The PDK used here is ASAP7 with modified .lib files: the timing, capacitance and power values were changed, while the .lef, .gds and wire RC files are unchanged. All results below are for the modified .lib, and differ from what the original PDK gives.

File: src/rtl/instruction_fetch_unit.sv
// Instruction fetch stage: PC register, ROM address drive and IF/ID register.
// Redirects take priority over stalls, and stalls take priority over flushes.
module instruction_fetch_unit #(
    parameter logic [31:0] RESET_PC  = 32'h0000_0000,
    parameter logic [31:0] NOP_INSTR = 32'h0000_0000,
    parameter logic [31:0] PC_STEP   = 32'd4
) (
    input  logic        clk,
    input  logic        rst_n,
    input  logic        stall_i,
    input  logic        flush_i,
    input  logic        redirect_valid_i,
    input  logic [31:0] redirect_pc_i,
    output logic [31:0] imem_addr_o,
    input  logic [31:0] imem_rdata_i,
    output logic [31:0] if_id_instr_o,
    output logic [31:0] if_id_pc_o,
    output logic [31:0] if_id_pc_plus4_o,
    output logic        if_id_valid_o,
    output logic        misalign_o,
    output logic [31:0] fetch_count_o
);

    logic [31:0] pc;
    logic [31:0] pc_next_seq;

    assign pc_next_seq = pc + PC_STEP;
    assign imem_addr_o = pc;

    always_ff @(posedge clk) begin
        if (!rst_n) begin
            pc               <= RESET_PC;
            if_id_instr_o    <= NOP_INSTR;
            if_id_pc_o       <= '0;
            if_id_pc_plus4_o <= '0;
            if_id_valid_o    <= 1'b0;
            misalign_o       <= 1'b0;
            fetch_count_o    <= '0;
        end else if (redirect_valid_i) begin
            // Low address bits are dropped; a misaligned target is only flagged.
            pc            <= {redirect_pc_i[31:2], 2'b00};
            if_id_instr_o <= NOP_INSTR;
            if_id_valid_o <= 1'b0;
            if (redirect_pc_i[1:0] != 2'b00) begin
                misalign_o <= 1'b1;
            end
        end else if (stall_i) begin
            pc <= pc;
        end else if (flush_i) begin
            pc            <= pc_next_seq;
            if_id_instr_o <= NOP_INSTR;
            if_id_valid_o <= 1'b0;
        end else begin
            pc               <= pc_next_seq;
            if_id_instr_o    <= imem_rdata_i;
            if_id_pc_o       <= pc;
            if_id_pc_plus4_o <= pc_next_seq;
            if_id_valid_o    <= 1'b1;
            if (fetch_count_o != 32'hFFFF_FFFF) begin
                fetch_count_o <= fetch_count_o + 32'd1;
            end
        end
    end

endmodule
File: config.mk
export PLATFORM = asap7
export DESIGN_NAME = instruction_fetch_unit
export DESIGN_NICKNAME = d
export VERILOG_FILES = /design/src/rtl/instruction_fetch_unit.sv
export SDC_FILE = /design/constraint.sdc
export NUM_CORES = 1
export LEC_CHECK = 0
export BUFFER_PORTS_ARGS = -buffer_cell BUFx2_ASAP7_75t_R
export CORE_MARGIN = 1.2
export CORE_UTILIZATION = 58
export CORNER = WC
export CTS_CLUSTER_DIAMETER = 8
export DETAILED_ROUTE_END_ITERATION = 12
export PLACE_DENSITY = 0.95
export REMOVE_ABC_BUFFERS = 1
export SYNTH_ARGS = -nofsm -noshare
export SYNTH_HDL_FRONTEND = slang
export SYNTH_SLANG_ARGS = --single-unit
export WC_NLDM_LIB_FILES = /design/modified/asap7sc7p5t_AO_RVT_SS_nldm_211120.lib /design/modified/asap7sc7p5t_INVBUF_RVT_SS_nldm_220122.lib /design/modified/asap7sc7p5t_OA_RVT_SS_nldm_211120.lib /design/modified/asap7sc7p5t_SIMPLE_RVT_SS_nldm_211120.lib /design/modified/asap7sc7p5t_SEQ_RVT_SS_nldm_220123.lib
File: constraint.sdc
# times in ps, capacitances in fF
create_clock -name clk -period 831 [get_ports clk]
set_input_delay 124.65 -clock clk [delete_from_list [all_inputs] [get_ports clk]]
set_output_delay 124.65 -clock clk [all_outputs]
set_load 2 [all_outputs]
File: asap7_excerpts/config.mk
# Excerpt of asap7/config.mk
# The design's config.mk overrides what is set with ?=.
export DONT_USE_CELLS          = *x1p*_ASAP7* *xp*_ASAP7*
export DONT_USE_CELLS          += SDF* ICG*
export IO_PLACER_H             ?= M4
export IO_PLACER_V             ?= M5
export MIN_ROUTING_LAYER       ?= M2
export MIN_CLK_ROUTING_LAYER   ?= M4
export MAX_ROUTING_LAYER       ?= M7
File: asap7_excerpts/tech.lef
# Excerpt of asap7/lef/asap7_tech_1x_201209.lef
LAYER M2
  TYPE ROUTING ;
  DIRECTION HORIZONTAL ;
  WIDTH 0.018 ;
  PITCH 0.045 0.036 ;
END M2
LAYER M3
  TYPE ROUTING ;
  DIRECTION VERTICAL ;
  PITCH 0.036 ;
  WIDTH 0.018 ;
END M3
LAYER M4
  TYPE ROUTING ;
  DIRECTION HORIZONTAL ;
  PITCH 0.048 ;
  WIDTH 0.024 ;
END M4
LAYER M5
  TYPE ROUTING ;
  DIRECTION VERTICAL ;
  PITCH 0.048 ;
  WIDTH 0.024 ;
END M5
LAYER M6
  TYPE ROUTING ;
  DIRECTION HORIZONTAL ;
  PITCH 0.064 ;
  WIDTH 0.032 ;
END M6
LAYER M7
  TYPE ROUTING ;
  DIRECTION VERTICAL ;
  PITCH 0.064 ;
  WIDTH 0.032 ;
  TYPE ROUTING ;
  DIRECTION VERTICAL ;
END M7
# Excerpt of asap7/lef/asap7sc7p5t_28_R_1x_220121a.lef
SITE asap7sc7p5t
  CLASS CORE ;
  SIZE 0.054 BY 0.270 ;
END asap7sc7p5t
File: asap7_excerpts/setRC.tcl
# Excerpt of asap7/setRC.tcl
# Resistance in kohm and capacitance in fF, per um of wire. Final timing uses extracted values instead.
set_layer_rc -layer M2 -resistance 4.62311E-02 -capacitance 1.84542E-01
set_layer_rc -layer M3 -resistance 3.63251E-02 -capacitance 1.53955E-01
set_layer_rc -layer M4 -resistance 2.03083E-02 -capacitance 1.89434E-01
set_layer_rc -layer M5 -resistance 1.93005E-02 -capacitance 1.71593E-01
set_layer_rc -layer M6 -resistance 1.18619E-02 -capacitance 1.76146E-01
set_layer_rc -layer M7 -resistance 1.25311E-02 -capacitance 1.47030E-01
set_wire_rc -signal -resistance 3.23151E-02 -capacitance 1.73323E-01
set_wire_rc -clock -resistance 5.13971E-02 -capacitance 1.44549E-01
File: asap7_excerpts/modified/cells.lib
/* modified .lib: these are not the original PDK's values */
/* Excerpt of the modified library that the flow read. Cells: for some kinds of gate, the type with
   the most instances after synthesis. It also covers part of the worst setup path after synthesis.
   Delay tables are given for some arcs of that path, cut to the rows and columns near its slews and
   loads. Where several tables fit an arc's edges, the slowest sets its delay; tables that set no
   delay on this path are left out. Further tables are examples, with their first few index points
   only. Units and nominal conditions, the same in each file, are given once. Other cells,
   attributes and tables are omitted. */
/* /design/modified/asap7sc7p5t_AO_RVT_SS_nldm_211120.lib (modified) */
library (asap7sc7p5t_AO_RVT_SS_nldm_211120) {
  delay_model : table_lookup;
  capacitive_load_unit (1,ff);
  leakage_power_unit : "1pW";
  time_unit : "1ps";
  voltage_unit : "1V";
  input_threshold_pct_fall : 50;
  input_threshold_pct_rise : 50;
  nom_voltage : 0.63;
  output_threshold_pct_fall : 50;
  output_threshold_pct_rise : 50;
  slew_lower_threshold_pct_fall : 10;
  slew_lower_threshold_pct_rise : 10;
  slew_upper_threshold_pct_fall : 90;
  slew_upper_threshold_pct_rise : 90;
  lu_table_template (delay_template_7x7_x1) {
    variable_1 : input_net_transition;
    variable_2 : total_output_net_capacitance;
  }
  cell (AO21x1_ASAP7_75t_R) {
    area : 0.08748;
    leakage_power () {
      value : 909.475;
    }
    pin (Y) {
      direction : output;
      function : "(A1 * A2) + (B)";
      timing () {
        related_pin : "B";
        timing_sense : positive_unate;
        timing_type : combinational;
        when : "(!A1 * A2)";
        cell_fall (delay_template_7x7_x1) {
          index_1 ("5, 10");
          index_2 ("1.44, 2.88");
          values ( \
            "27.3056, 33.3353", \
            "28.2554, 34.285" \
          );
        }
      }
    }
    pin (A1) {
      direction : input;
      capacitance : 0.550521;
      rise_capacitance : 0.550521;
      fall_capacitance : 0.542554;
    }
    pin (A2) {
      direction : input;
      capacitance : 0.56523;
      rise_capacitance : 0.564975;
      fall_capacitance : 0.56523;
    }
    pin (B) {
      direction : input;
      capacitance : 0.566181;
      rise_capacitance : 0.562115;
      fall_capacitance : 0.566181;
    }
  }
}
/* /design/modified/asap7sc7p5t_INVBUF_RVT_SS_nldm_220122.lib (modified) */
library (asap7sc7p5t_INVBUF_RVT_SS_nldm_211120) {
  lu_table_template (delay_template_7x7_x1) {
    variable_1 : input_net_transition;
    variable_2 : total_output_net_capacitance;
  }
  power_lut_template (power_template_7x7_x1) {
    variable_1 : input_transition_time;
    variable_2 : total_output_net_capacitance;
  }
  cell (BUFx2_ASAP7_75t_R) {
    area : 0.0729;
    leakage_power () {
      value : 886.373;
    }
    pin (Y) {
      direction : output;
      function : "A";
      timing () {
        related_pin : "A";
        timing_sense : positive_unate;
        timing_type : combinational;
        cell_fall (delay_template_7x7_x1) {
          index_1 ("5, 10");
          index_2 ("2.88, 5.76");
          values ( \
            "28.7802, 35.8108", \
            "30.2372, 37.2778" \
          );
        }
      }
    }
    pin (A) {
      direction : input;
      capacitance : 0.602735;
      rise_capacitance : 0.602735;
      fall_capacitance : 0.602586;
    }
  }
  cell (BUFx3_ASAP7_75t_R) {
    area : 0.08748;
    pin (Y) {
      direction : output;
      function : "A";
      timing () {
        related_pin : "A";
        timing_sense : positive_unate;
        timing_type : combinational;
        cell_fall (delay_template_7x7_x1) {
          index_1 ("10, 20");
          index_2 ("2.88, 5.76, 11.52, 23.04");
          values ( \
            "26.5385, 31.5583, 40.4516, 57.3082", \
            "29.7939, 34.8261, 43.7267, 60.5965" \
          );
        }
      }
    }
    pin (A) {
      direction : input;
      capacitance : 0.699371;
      rise_capacitance : 0.699311;
      fall_capacitance : 0.699371;
    }
  }
  cell (BUFx4f_ASAP7_75t_R) {
    area : 0.11664;
    pin (Y) {
      direction : output;
      function : "A";
      timing () {
        related_pin : "A";
        timing_sense : positive_unate;
        timing_type : combinational;
        cell_fall (delay_template_7x7_x1) {
          index_1 ("5, 10, 20, 40");
          index_2 ("2.88, 5.76");
          values ( \
            "23.2739, 27.3154", \
            "24.7681, 28.823", \
            "28.0007, 32.0495", \
            "34.1747, 38.2656" \
          );
        }
      }
    }
    pin (A) {
      direction : input;
      capacitance : 1.12885;
      rise_capacitance : 1.12885;
      fall_capacitance : 1.1279;
    }
  }
  cell (INVx1_ASAP7_75t_R) {
    area : 0.04374;
    leakage_power () {
      value : 282.863;
    }
    pin (Y) {
      direction : output;
      function : "!A";
      timing () {
        related_pin : "A";
        timing_sense : negative_unate;
        timing_type : combinational;
        cell_rise (delay_template_7x7_x1) {
          index_1 ("5, 10");
          index_2 ("0.72, 1.44, 2.88");
          values ( \
            "5.46482, 8.04282, 13.1333", \
            "6.43803, 9.03381, 14.1301" \
          );
        }
      }
      internal_power () {
        related_pin : "A";
        rise_power (power_template_7x7_x1) {
          index_1 ("5, 10");
          index_2 ("0.72, 1.44, 2.88");
          values ( \
            "0.093002, 0.0944377, 0.0954584", \
            "0.0903435, 0.0923899, 0.093593" \
          );
        }
      }
    }
    pin (A) {
      direction : input;
      capacitance : 0.497739;
      rise_capacitance : 0.497739;
      fall_capacitance : 0.497176;
    }
  }
}
/* /design/modified/asap7sc7p5t_OA_RVT_SS_nldm_211120.lib (modified) */
library (asap7sc7p5t_OA_RVT_SS_nldm_211120) {
  lu_table_template (delay_template_7x7_x1) {
    variable_1 : input_net_transition;
    variable_2 : total_output_net_capacitance;
  }
  power_lut_template (power_template_7x7_x1) {
    variable_1 : input_transition_time;
    variable_2 : total_output_net_capacitance;
  }
  cell (OA211x2_ASAP7_75t_R) {
    area : 0.11664;
    leakage_power () {
      value : 1459.07;
    }
    pin (Y) {
      direction : output;
      function : "(A1 * B * C) + (A2 * B * C)";
      timing () {
        related_pin : "B";
        timing_sense : positive_unate;
        timing_type : combinational;
        when : "(A1 * !A2 * C)";
        cell_rise (delay_template_7x7_x1) {
          index_1 ("20, 40");
          index_2 ("1.44, 2.88");
          values ( \
            "26.5989, 30.6387", \
            "29.8126, 33.84" \
          );
        }
      }
      internal_power () {
        related_pin : "C";
        when : "(!A1 * A2 * B)";
        rise_power (power_template_7x7_x1) {
          index_1 ("5, 10");
          index_2 ("1.44, 2.88, 5.76");
          values ( \
            "0.138436, 0.142064, 0.147222", \
            "0.137785, 0.141423, 0.146629" \
          );
        }
      }
    }
    pin (A1) {
      direction : input;
      capacitance : 0.488719;
      rise_capacitance : 0.486058;
      fall_capacitance : 0.488719;
    }
    pin (A2) {
      direction : input;
      capacitance : 0.519915;
      rise_capacitance : 0.519915;
      fall_capacitance : 0.519429;
    }
    pin (B) {
      direction : input;
      capacitance : 0.394137;
      rise_capacitance : 0.394137;
      fall_capacitance : 0.38873;
    }
    pin (C) {
      direction : input;
      capacitance : 0.405168;
      rise_capacitance : 0.405168;
      fall_capacitance : 0.397731;
    }
  }
}
/* /design/modified/asap7sc7p5t_SIMPLE_RVT_SS_nldm_211120.lib (modified) */
library (asap7sc7p5t_SIMPLE_RVT_SS_nldm_211120) {
  lu_table_template (delay_template_7x7_x1) {
    variable_1 : input_net_transition;
    variable_2 : total_output_net_capacitance;
  }
  cell (AND2x2_ASAP7_75t_R) {
    area : 0.08748;
    leakage_power () {
      value : 1445.41;
    }
    pin (Y) {
      direction : output;
      function : "(A * B)";
      timing () {
        related_pin : "A";
        timing_sense : positive_unate;
        timing_type : combinational;
        cell_rise (delay_template_7x7_x1) {
          index_1 ("5, 10");
          index_2 ("1.44, 2.88, 5.76");
          values ( \
            "20.3988, 24.4889, 31.693", \
            "21.4267, 25.5149, 32.7239" \
          );
        }
      }
    }
    pin (A) {
      direction : input;
      capacitance : 0.545945;
      rise_capacitance : 0.545945;
      fall_capacitance : 0.533328;
    }
    pin (B) {
      direction : input;
      capacitance : 0.598273;
      rise_capacitance : 0.597663;
      fall_capacitance : 0.598273;
    }
  }
  cell (NAND2x1_ASAP7_75t_R) {
    area : 0.08748;
    leakage_power () {
      value : 438.557;
    }
    pin (Y) {
      direction : output;
      function : "(!A) + (!B)";
      timing () {
        related_pin : "B";
        timing_sense : negative_unate;
        timing_type : combinational;
        cell_rise (delay_template_7x7_x1) {
          index_1 ("20, 40");
          index_2 ("0.72, 1.44");
          values ( \
            "15.9687, 20.3109", \
            "21.026, 26.7428" \
          );
        }
      }
    }
    pin (A) {
      direction : input;
      capacitance : 0.887903;
      rise_capacitance : 0.887903;
      fall_capacitance : 0.856723;
    }
    pin (B) {
      direction : input;
      capacitance : 0.887466;
      rise_capacitance : 0.887378;
      fall_capacitance : 0.887466;
    }
  }
  cell (NOR2x1_ASAP7_75t_R) {
    area : 0.08748;
    leakage_power () {
      value : 919.72;
    }
    pin (Y) {
      direction : output;
      function : "(!A * !B)";
      timing () {
        related_pin : "A";
        timing_sense : negative_unate;
        timing_type : combinational;
        cell_rise (delay_template_7x7_x1) {
          index_1 ("5, 10");
          index_2 ("0.72, 1.44");
          values ( \
            "7.39069, 9.85524", \
            "8.2557, 10.7385" \
          );
        }
      }
    }
    pin (A) {
      direction : input;
      capacitance : 0.893195;
      rise_capacitance : 0.867437;
      fall_capacitance : 0.893195;
    }
    pin (B) {
      direction : input;
      capacitance : 0.907871;
      rise_capacitance : 0.907871;
      fall_capacitance : 0.906234;
    }
  }
  cell (OR3x1_ASAP7_75t_R) {
    area : 0.08748;
    leakage_power () {
      value : 805.166;
    }
    pin (Y) {
      direction : output;
      function : "(A) + (B) + (C)";
      timing () {
        related_pin : "C";
        timing_sense : positive_unate;
        timing_type : combinational;
        cell_fall (delay_template_7x7_x1) {
          index_1 ("20, 40, 80");
          index_2 ("0.72, 1.44");
          values ( \
            "24.0707, 26.9416", \
            "25.98, 28.8475", \
            "29.048, 32.0277" \
          );
        }
      }
    }
    pin (A) {
      direction : input;
      capacitance : 0.598605;
      rise_capacitance : 0.598605;
      fall_capacitance : 0.597799;
    }
    pin (B) {
      direction : input;
      capacitance : 0.556884;
      rise_capacitance : 0.549697;
      fall_capacitance : 0.556884;
    }
    pin (C) {
      direction : input;
      capacitance : 0.557452;
      rise_capacitance : 0.547714;
      fall_capacitance : 0.557452;
    }
  }
  cell (TIELOx1_ASAP7_75t_R) {
    area : 0.04374;
    leakage_power () {
      value : 0.786531;
    }
    pin (L) {
      direction : output;
      function : "0";
    }
  }
  cell (XNOR2x2_ASAP7_75t_R) {
    area : 0.16038;
    leakage_power () {
      value : 1246.38;
    }
    pin (Y) {
      direction : output;
      function : "(A * B) + (!A * !B)";
      timing () {
        related_pin : "A";
        timing_sense : positive_unate;
        timing_type : combinational;
        when : "B";
        cell_rise (delay_template_7x7_x1) {
          index_1 ("5, 10, 20");
          index_2 ("1.44, 2.88, 5.76");
          values ( \
            "19.0133, 22.5222, 28.585", \
            "19.8023, 23.3125, 29.3759", \
            "21.3575, 24.8612, 30.9265" \
          );
        }
      }
    }
    pin (A) {
      direction : input;
      capacitance : 0.830016;
      rise_capacitance : 0.829267;
      fall_capacitance : 0.830016;
    }
    pin (B) {
      direction : input;
      capacitance : 0.790088;
      rise_capacitance : 0.790088;
      fall_capacitance : 0.711756;
    }
  }
}
/* /design/modified/asap7sc7p5t_SEQ_RVT_SS_nldm_220123.lib (modified) */
library (asap7sc7p5t_SEQ_RVT_SS_nldm_220123) {
  lu_table_template (delay_template_7x7) {
    variable_1 : input_net_transition;
    variable_2 : total_output_net_capacitance;
  }
  power_lut_template (passive_power_template_7x1) {
    variable_1 : input_transition_time;
  }
  cell (DFFHQNx1_ASAP7_75t_R) {
    area : 0.2916;
    leakage_power () {
      value : 1763.01;
    }
    pin (QN) {
      direction : output;
      function : "IQN";
      timing () {
        related_pin : "CLK";
        timing_sense : non_unate;
        timing_type : rising_edge;
        cell_rise (delay_template_7x7) {
          index_1 ("5, 10, 20");
          index_2 ("0.72, 1.44");
          values ( \
            "57.8705, 64.2891", \
            "59.3884, 65.8027", \
            "62.4798, 68.8899" \
          );
        }
      }
    }
    pin (CLK) {
      direction : input;
      capacitance : 0.509167;
      rise_capacitance : 0.509086;
      fall_capacitance : 0.509167;
      internal_power () {
        when : "(!D * !QN)";
        fall_power (passive_power_template_7x1) {
          index_1 ("5, 10");
          values ( \
            "0.234677, 0.233583" \
          );
        }
      }
    }
    pin (D) {
      direction : input;
      capacitance : 0.598188;
      rise_capacitance : 0.598188;
      fall_capacitance : 0.591269;
    }
    ff (IQN,IQNN) {
      clocked_on : "CLK";
      next_state : "!D";
    }
  }
}
Results with the modified .lib:
# Use of the excerpt's cells after synthesis
# synth_cells_by_type
cell,n,area_um2
INVx1,164,7.173
DFFHQNx1,156,45.490
NAND2x1,62,5.424
AND2x2,60,5.249
OA211x2,53,6.182
AO21x1,50,4.374
BUFx2,49,3.572
OR3x1,32,2.799
XNOR2x2,14,2.245
NOR2x1,12,1.050
BUFx3,4,0.350
BUFx4f,1,0.117
TIELOx1,1,0.044
types not in the excerpt (23),210,23.518
all cells,868,107.586

# Slew, load and delay along the worst setup path after synthesis
# No wires, ideal clock.
# synth_launch
path_type,input to register
port_arrival_ps,124.6
# synth_path_arcs
cell,pins,edge_in_out,input_slew_ps,load_cap_fF,arc_delay_ps
BUFx2,A to Y,fall to fall,0.0,4.90,32.2
OR3x1,C to Y,fall to fall,28.0,1.13,26.5
BUFx4f,A to Y,fall to fall,12.0,5.55,29.2
BUFx3,A to Y,fall to fall,18.8,5.86,34.6
OR3x1,C to Y,fall to fall,23.8,0.57,23.8
AO21x1,B to Y,fall to fall,9.3,2.44,32.3
NAND2x1,B to Y,fall to rise,24.0,0.39,14.9
OA211x2,B to Y,rise to rise,24.0,0.60,24.9
# synth_capture
t_arrival_ps,343.0
required_ps,807.9
setup_slack_ps,464.9

Results with the modified .lib:
==> run_results.csv <==
group,metric,value,unit
run_status,result_of_the_run,"finished, final reports clean",
place,placed_cells_incl_taps,1140,
critical_path,cp_top_family,"buffers and inverters",
job,drv.max_cap_violation_count,0,
critical_path,startpoint_type,"input pin",
drt,routed-via-count,8374,
clock_network,clock_insertion_delay_at_the_later_pin_of_the_skew_report,117,ps
floorplanning,pin_count,231,
critical_path,cp_num_buf_inv,2,
yosys,synth_area_leader_cell,"DFFHQNx1_ASAP7_75t_R",
place,detailedPlace.worstSlack,263,ps
drt,wirelength,2.45,mm
critical_path,data_arrival_time_of_the_critical_path,554,ps
power,power_leakage,0.931,uW
drt,drt_pre_antenna_iters,4,
yosys,yosys_warnings,1,
critical_path,cp_data_required_time,919,ps
yosys,synth.cells.most_frequent,"INVx1_ASAP7_75t_R, DFFHQNx1_ASAP7_75t_R, NAND2x1_ASAP7_75t_R",
grt,first_global_vias,7814,
grt,global_route.overflow_total,0,
timing,post-route-period-util,56.1,%
critical_path,worstPathCellList,"BUFx2, OR3x1, BUFx2, AND2x2, AO32x1",
power,pwr_cell_area,2160,nW/um2
clock_network,clockBufferDepth,2,
layout,finish.cell_count_without_fillers,1172,
place,dpl.hpwl,1.80,mm
timing,unrepaired_setup_endpoints_after_global_routing,"false",
grt,grt_util_all_layers,11.4,%
place,detailed_place.area,122,um2
timing,worstMarginPinSlew,237,ps
yosys,most_instantiated_flip_flop_cell_in_the_synthesis_netlist,"DFFHQNx1_ASAP7_75t_R",
yosys,post_synth_inst_count,868,
clock_network,cts_max_level,4,
floorplanning,placementRows,49,
clock_network,cts.hold.buffers_added,0,
grt,grt_max_degree,80,
clock_network,cts-buffers-inserted,17,
timing,sum_of_negative_setup_slack,0,ps
drt,drc,0,
drt,postRouteAntennaNets,0,
yosys,async_set_or_reset_flop_fraction_in_the_synthesized_netlist,0,%
place,placement.io_buffers,224,
floorplanning,start_util,60.0,%
yosys,synth_most_common_cell,"INVx1_ASAP7_75t_R",
yosys,synth_seq_area_share,42.3,%
critical_path,setup_crit_path_kind,"in2reg",
power,vdd_drop_max,1.15,mV
yosys,seq_cells_post_synth,156,
layout,areaGrowthSynthToFinish,20.2,%
yosys,post_synth_instance_area,108,um2
layout,insertedDiodeCount,0,
timing,postLayoutSetupSlackWorst,365,ps
critical_path,timing.critical_path.slowest_stage_cell,"OR3x1_ASAP7_75t_R",
yosys,yosys.cell_types.count,36,
drt,routed_via_density,7.15,
place,gp_congestion,0.561,
timing,period_needed,466,ps
drt,drt-wirelength-per-cell,2.09,um
timing,fmax,2150,MHz
timing,timing_max_transition_violations_final,0,
layout,postLayoutCellArea,129,um2
hold_path,worst_hold_path_type,"in2reg",
critical_path,sort_of_element_at_the_end_of_the_critical_path,"flip-flop",
clock_network,post-cts-setup-buffers,0,
clock_network,cts.reportedPaths.clkPinSlew,23,ps
timing,slew_headroom,26.0,%
clock_network,root_buffer,"BUFx4_ASAP7_75t_R",
critical_path,worst-path-max-fanout,36,
timing,finalSetupViolations,0,
drt,drt_iter0_drc,183,
yosys,synth_area_leaders,"DFFHQNx1_ASAP7_75t_R, INVx1_ASAP7_75t_R, OA211x2_ASAP7_75t_R",
layout,final_core_utilization,72.1,%
yosys,avgSynthCellArea,0.124,um2
yosys,synth.top_cell.area_share,42.3,%
clock_network,cts_tree,"built",
floorplanning,die_w,16.0,um
floorplanning,core_area,179,um2
floorplanning,dieHeight,16.0,um
clock_network,cts_resized,0,
floorplanning,die-area,257,um2
timing,skew,8.77,ps
grt,wire_length_of_the_first_global_routing_pass,3.85,mm
timing,finalHoldViolCount,0,
layout,design.final.nets,1130,
critical_path,cp_common_cell,"BUFx2_ASAP7_75t_R",
critical_path,cp_slowest_stage_delay,114,ps
clock_network,clkSinkCount,156,
layout,drive_above_1_share,39.3,%
-- kinds of logic (layout without fill, tap and decap cells) --
family / after synthesis / after routing / synth area share (%)
other: 1 / 6 / 0.0407
AOI/OAI and AO/OA: 206 / 206 / 21.5
buffers and inverters: 223 / 424 / 11.3
xor gates and xnor gates: 15 / 15 / 2.24
DFF: 156 / 156 / 42.3
and+or+nand+nor: 267 / 267 / 22.6
-- per-stage QoR --
| stage | hold WS, ps | power, uW |
|---|---|---|
| global route | 26.3 | 289 |
| CTS | 29.5 | 281 |
| global placement | 59.7 | 141 |
| finish | 31.8 | 280 |
| floorplan | 57.5 | 127 |
| detailed placement | 58.8 | 142 |
-- worst paths after layout --
| kind | startpoint | endpoint | slack, ps | depth (start not counted) |
|---|---|---|---|---|
| min reg2reg | if_id_pc_plus4_o[9] | if_id_pc_plus4_o[9] | 61 | 1 |
| max | redirect_valid_i | if_id_pc_plus4_o[20] | 365 | 5 |
| min | redirect_pc_i[9] | imem_addr_o[9] | 32 | 3 |
| max reg2reg | imem_addr_o[2] | imem_addr_o[26] | 464 | 6 |
-- metal layers --
| layer | GRT usage [%] | vias up | routed length, um |
|---|---|---|---|
| M1 | - | 3265 | - |
| M2 | 24.3 | 4284 | 813 |
| M3 | 21.5 | 696 | 1120 |
| M4 | 5.86 | 129 | 395 |
| M5 | 4.02 | 0 | 120 |
| M6 | 0 | 0 | 0 |
| M7 | 0 | - | 0 |
-- power by group --
group,total [uW],switching [uW],leakage (uW),internal (uW)
Sequential,99.8,4.80,0.228,94.7
Combinational,39.5,23.7,0.655,15.1
Clock,141,82.2,0.0483,58.5
-- flip-flops by register name, summed over array words and instances (netlist names) --
| signal | flops |
|---|---|
| fetch_count_o | 32 |
| if_id_instr_o | 32 |
| if_id_pc_o | 30 |
| if_id_pc_plus4_o | 30 |
| if_id_valid_o | 1 |
| imem_addr_o | 30 |
| misalign_o | 1 |
-- worst reg2reg max path, stage delays in order (launching register included) --
cell                  delay (ps)
DFFHQNx1_ASAP7_75t_R          92
OR5x1_ASAP7_75t_R             63
OR4x1_ASAP7_75t_R             63
OR3x1_ASAP7_75t_R             43
OR4x1_ASAP7_75t_R             39
NAND2x1_ASAP7_75t_R           19
AO32x1_ASAP7_75t_R            30
-- area by class of cell --
cell class | count | area (um2)
fill | 804 | 50.0
multi-input combinational | 488 | 49.9
sequential | 156 | 45.5
timing repair buffer | 228 | 16.7
inverter | 164 | 7.17
clock buffer | 19 | 3.89
clock inverter | 13 | 3.13
tap | 98 | 2.86
tie | 6 | 0.262
-- placed cells by master, fill, tap and decap left out, types with 6 or more instances in the layout --
cell,netlist,routed
AND3x1_ASAP7_75t_R,51,51
BUFx10_ASAP7_75t_R,0,16
AND2x2_ASAP7_75t_R,60,60
AO22x1_ASAP7_75t_R,37,37
AO32x1_ASAP7_75t_R,16,16
OAI21x1_ASAP7_75t_R,22,22
BUFx2_ASAP7_75t_R,49,225
CKINVDCx6p67_ASAP7_75t_R,0,6
OR2x2_ASAP7_75t_R,12,12
TIELOx1_ASAP7_75t_R,1,6
OAI22x1_ASAP7_75t_R,6,6
NAND2x1_ASAP7_75t_R,62,62
AO21x1_ASAP7_75t_R,50,50
OA211x2_ASAP7_75t_R,53,53
OA21x2_ASAP7_75t_R,12,12
NOR2x1_ASAP7_75t_R,12,12
INVx1_ASAP7_75t_R,164,164
OR3x1_ASAP7_75t_R,32,32
OR5x1_ASAP7_75t_R,6,6
DFFHQNx1_ASAP7_75t_R,156,156
OR4x1_ASAP7_75t_R,15,15
XNOR2x2_ASAP7_75t_R,14,14
AOI21x1_ASAP7_75t_R,8,8
Power figures use the tool's default switching activity.
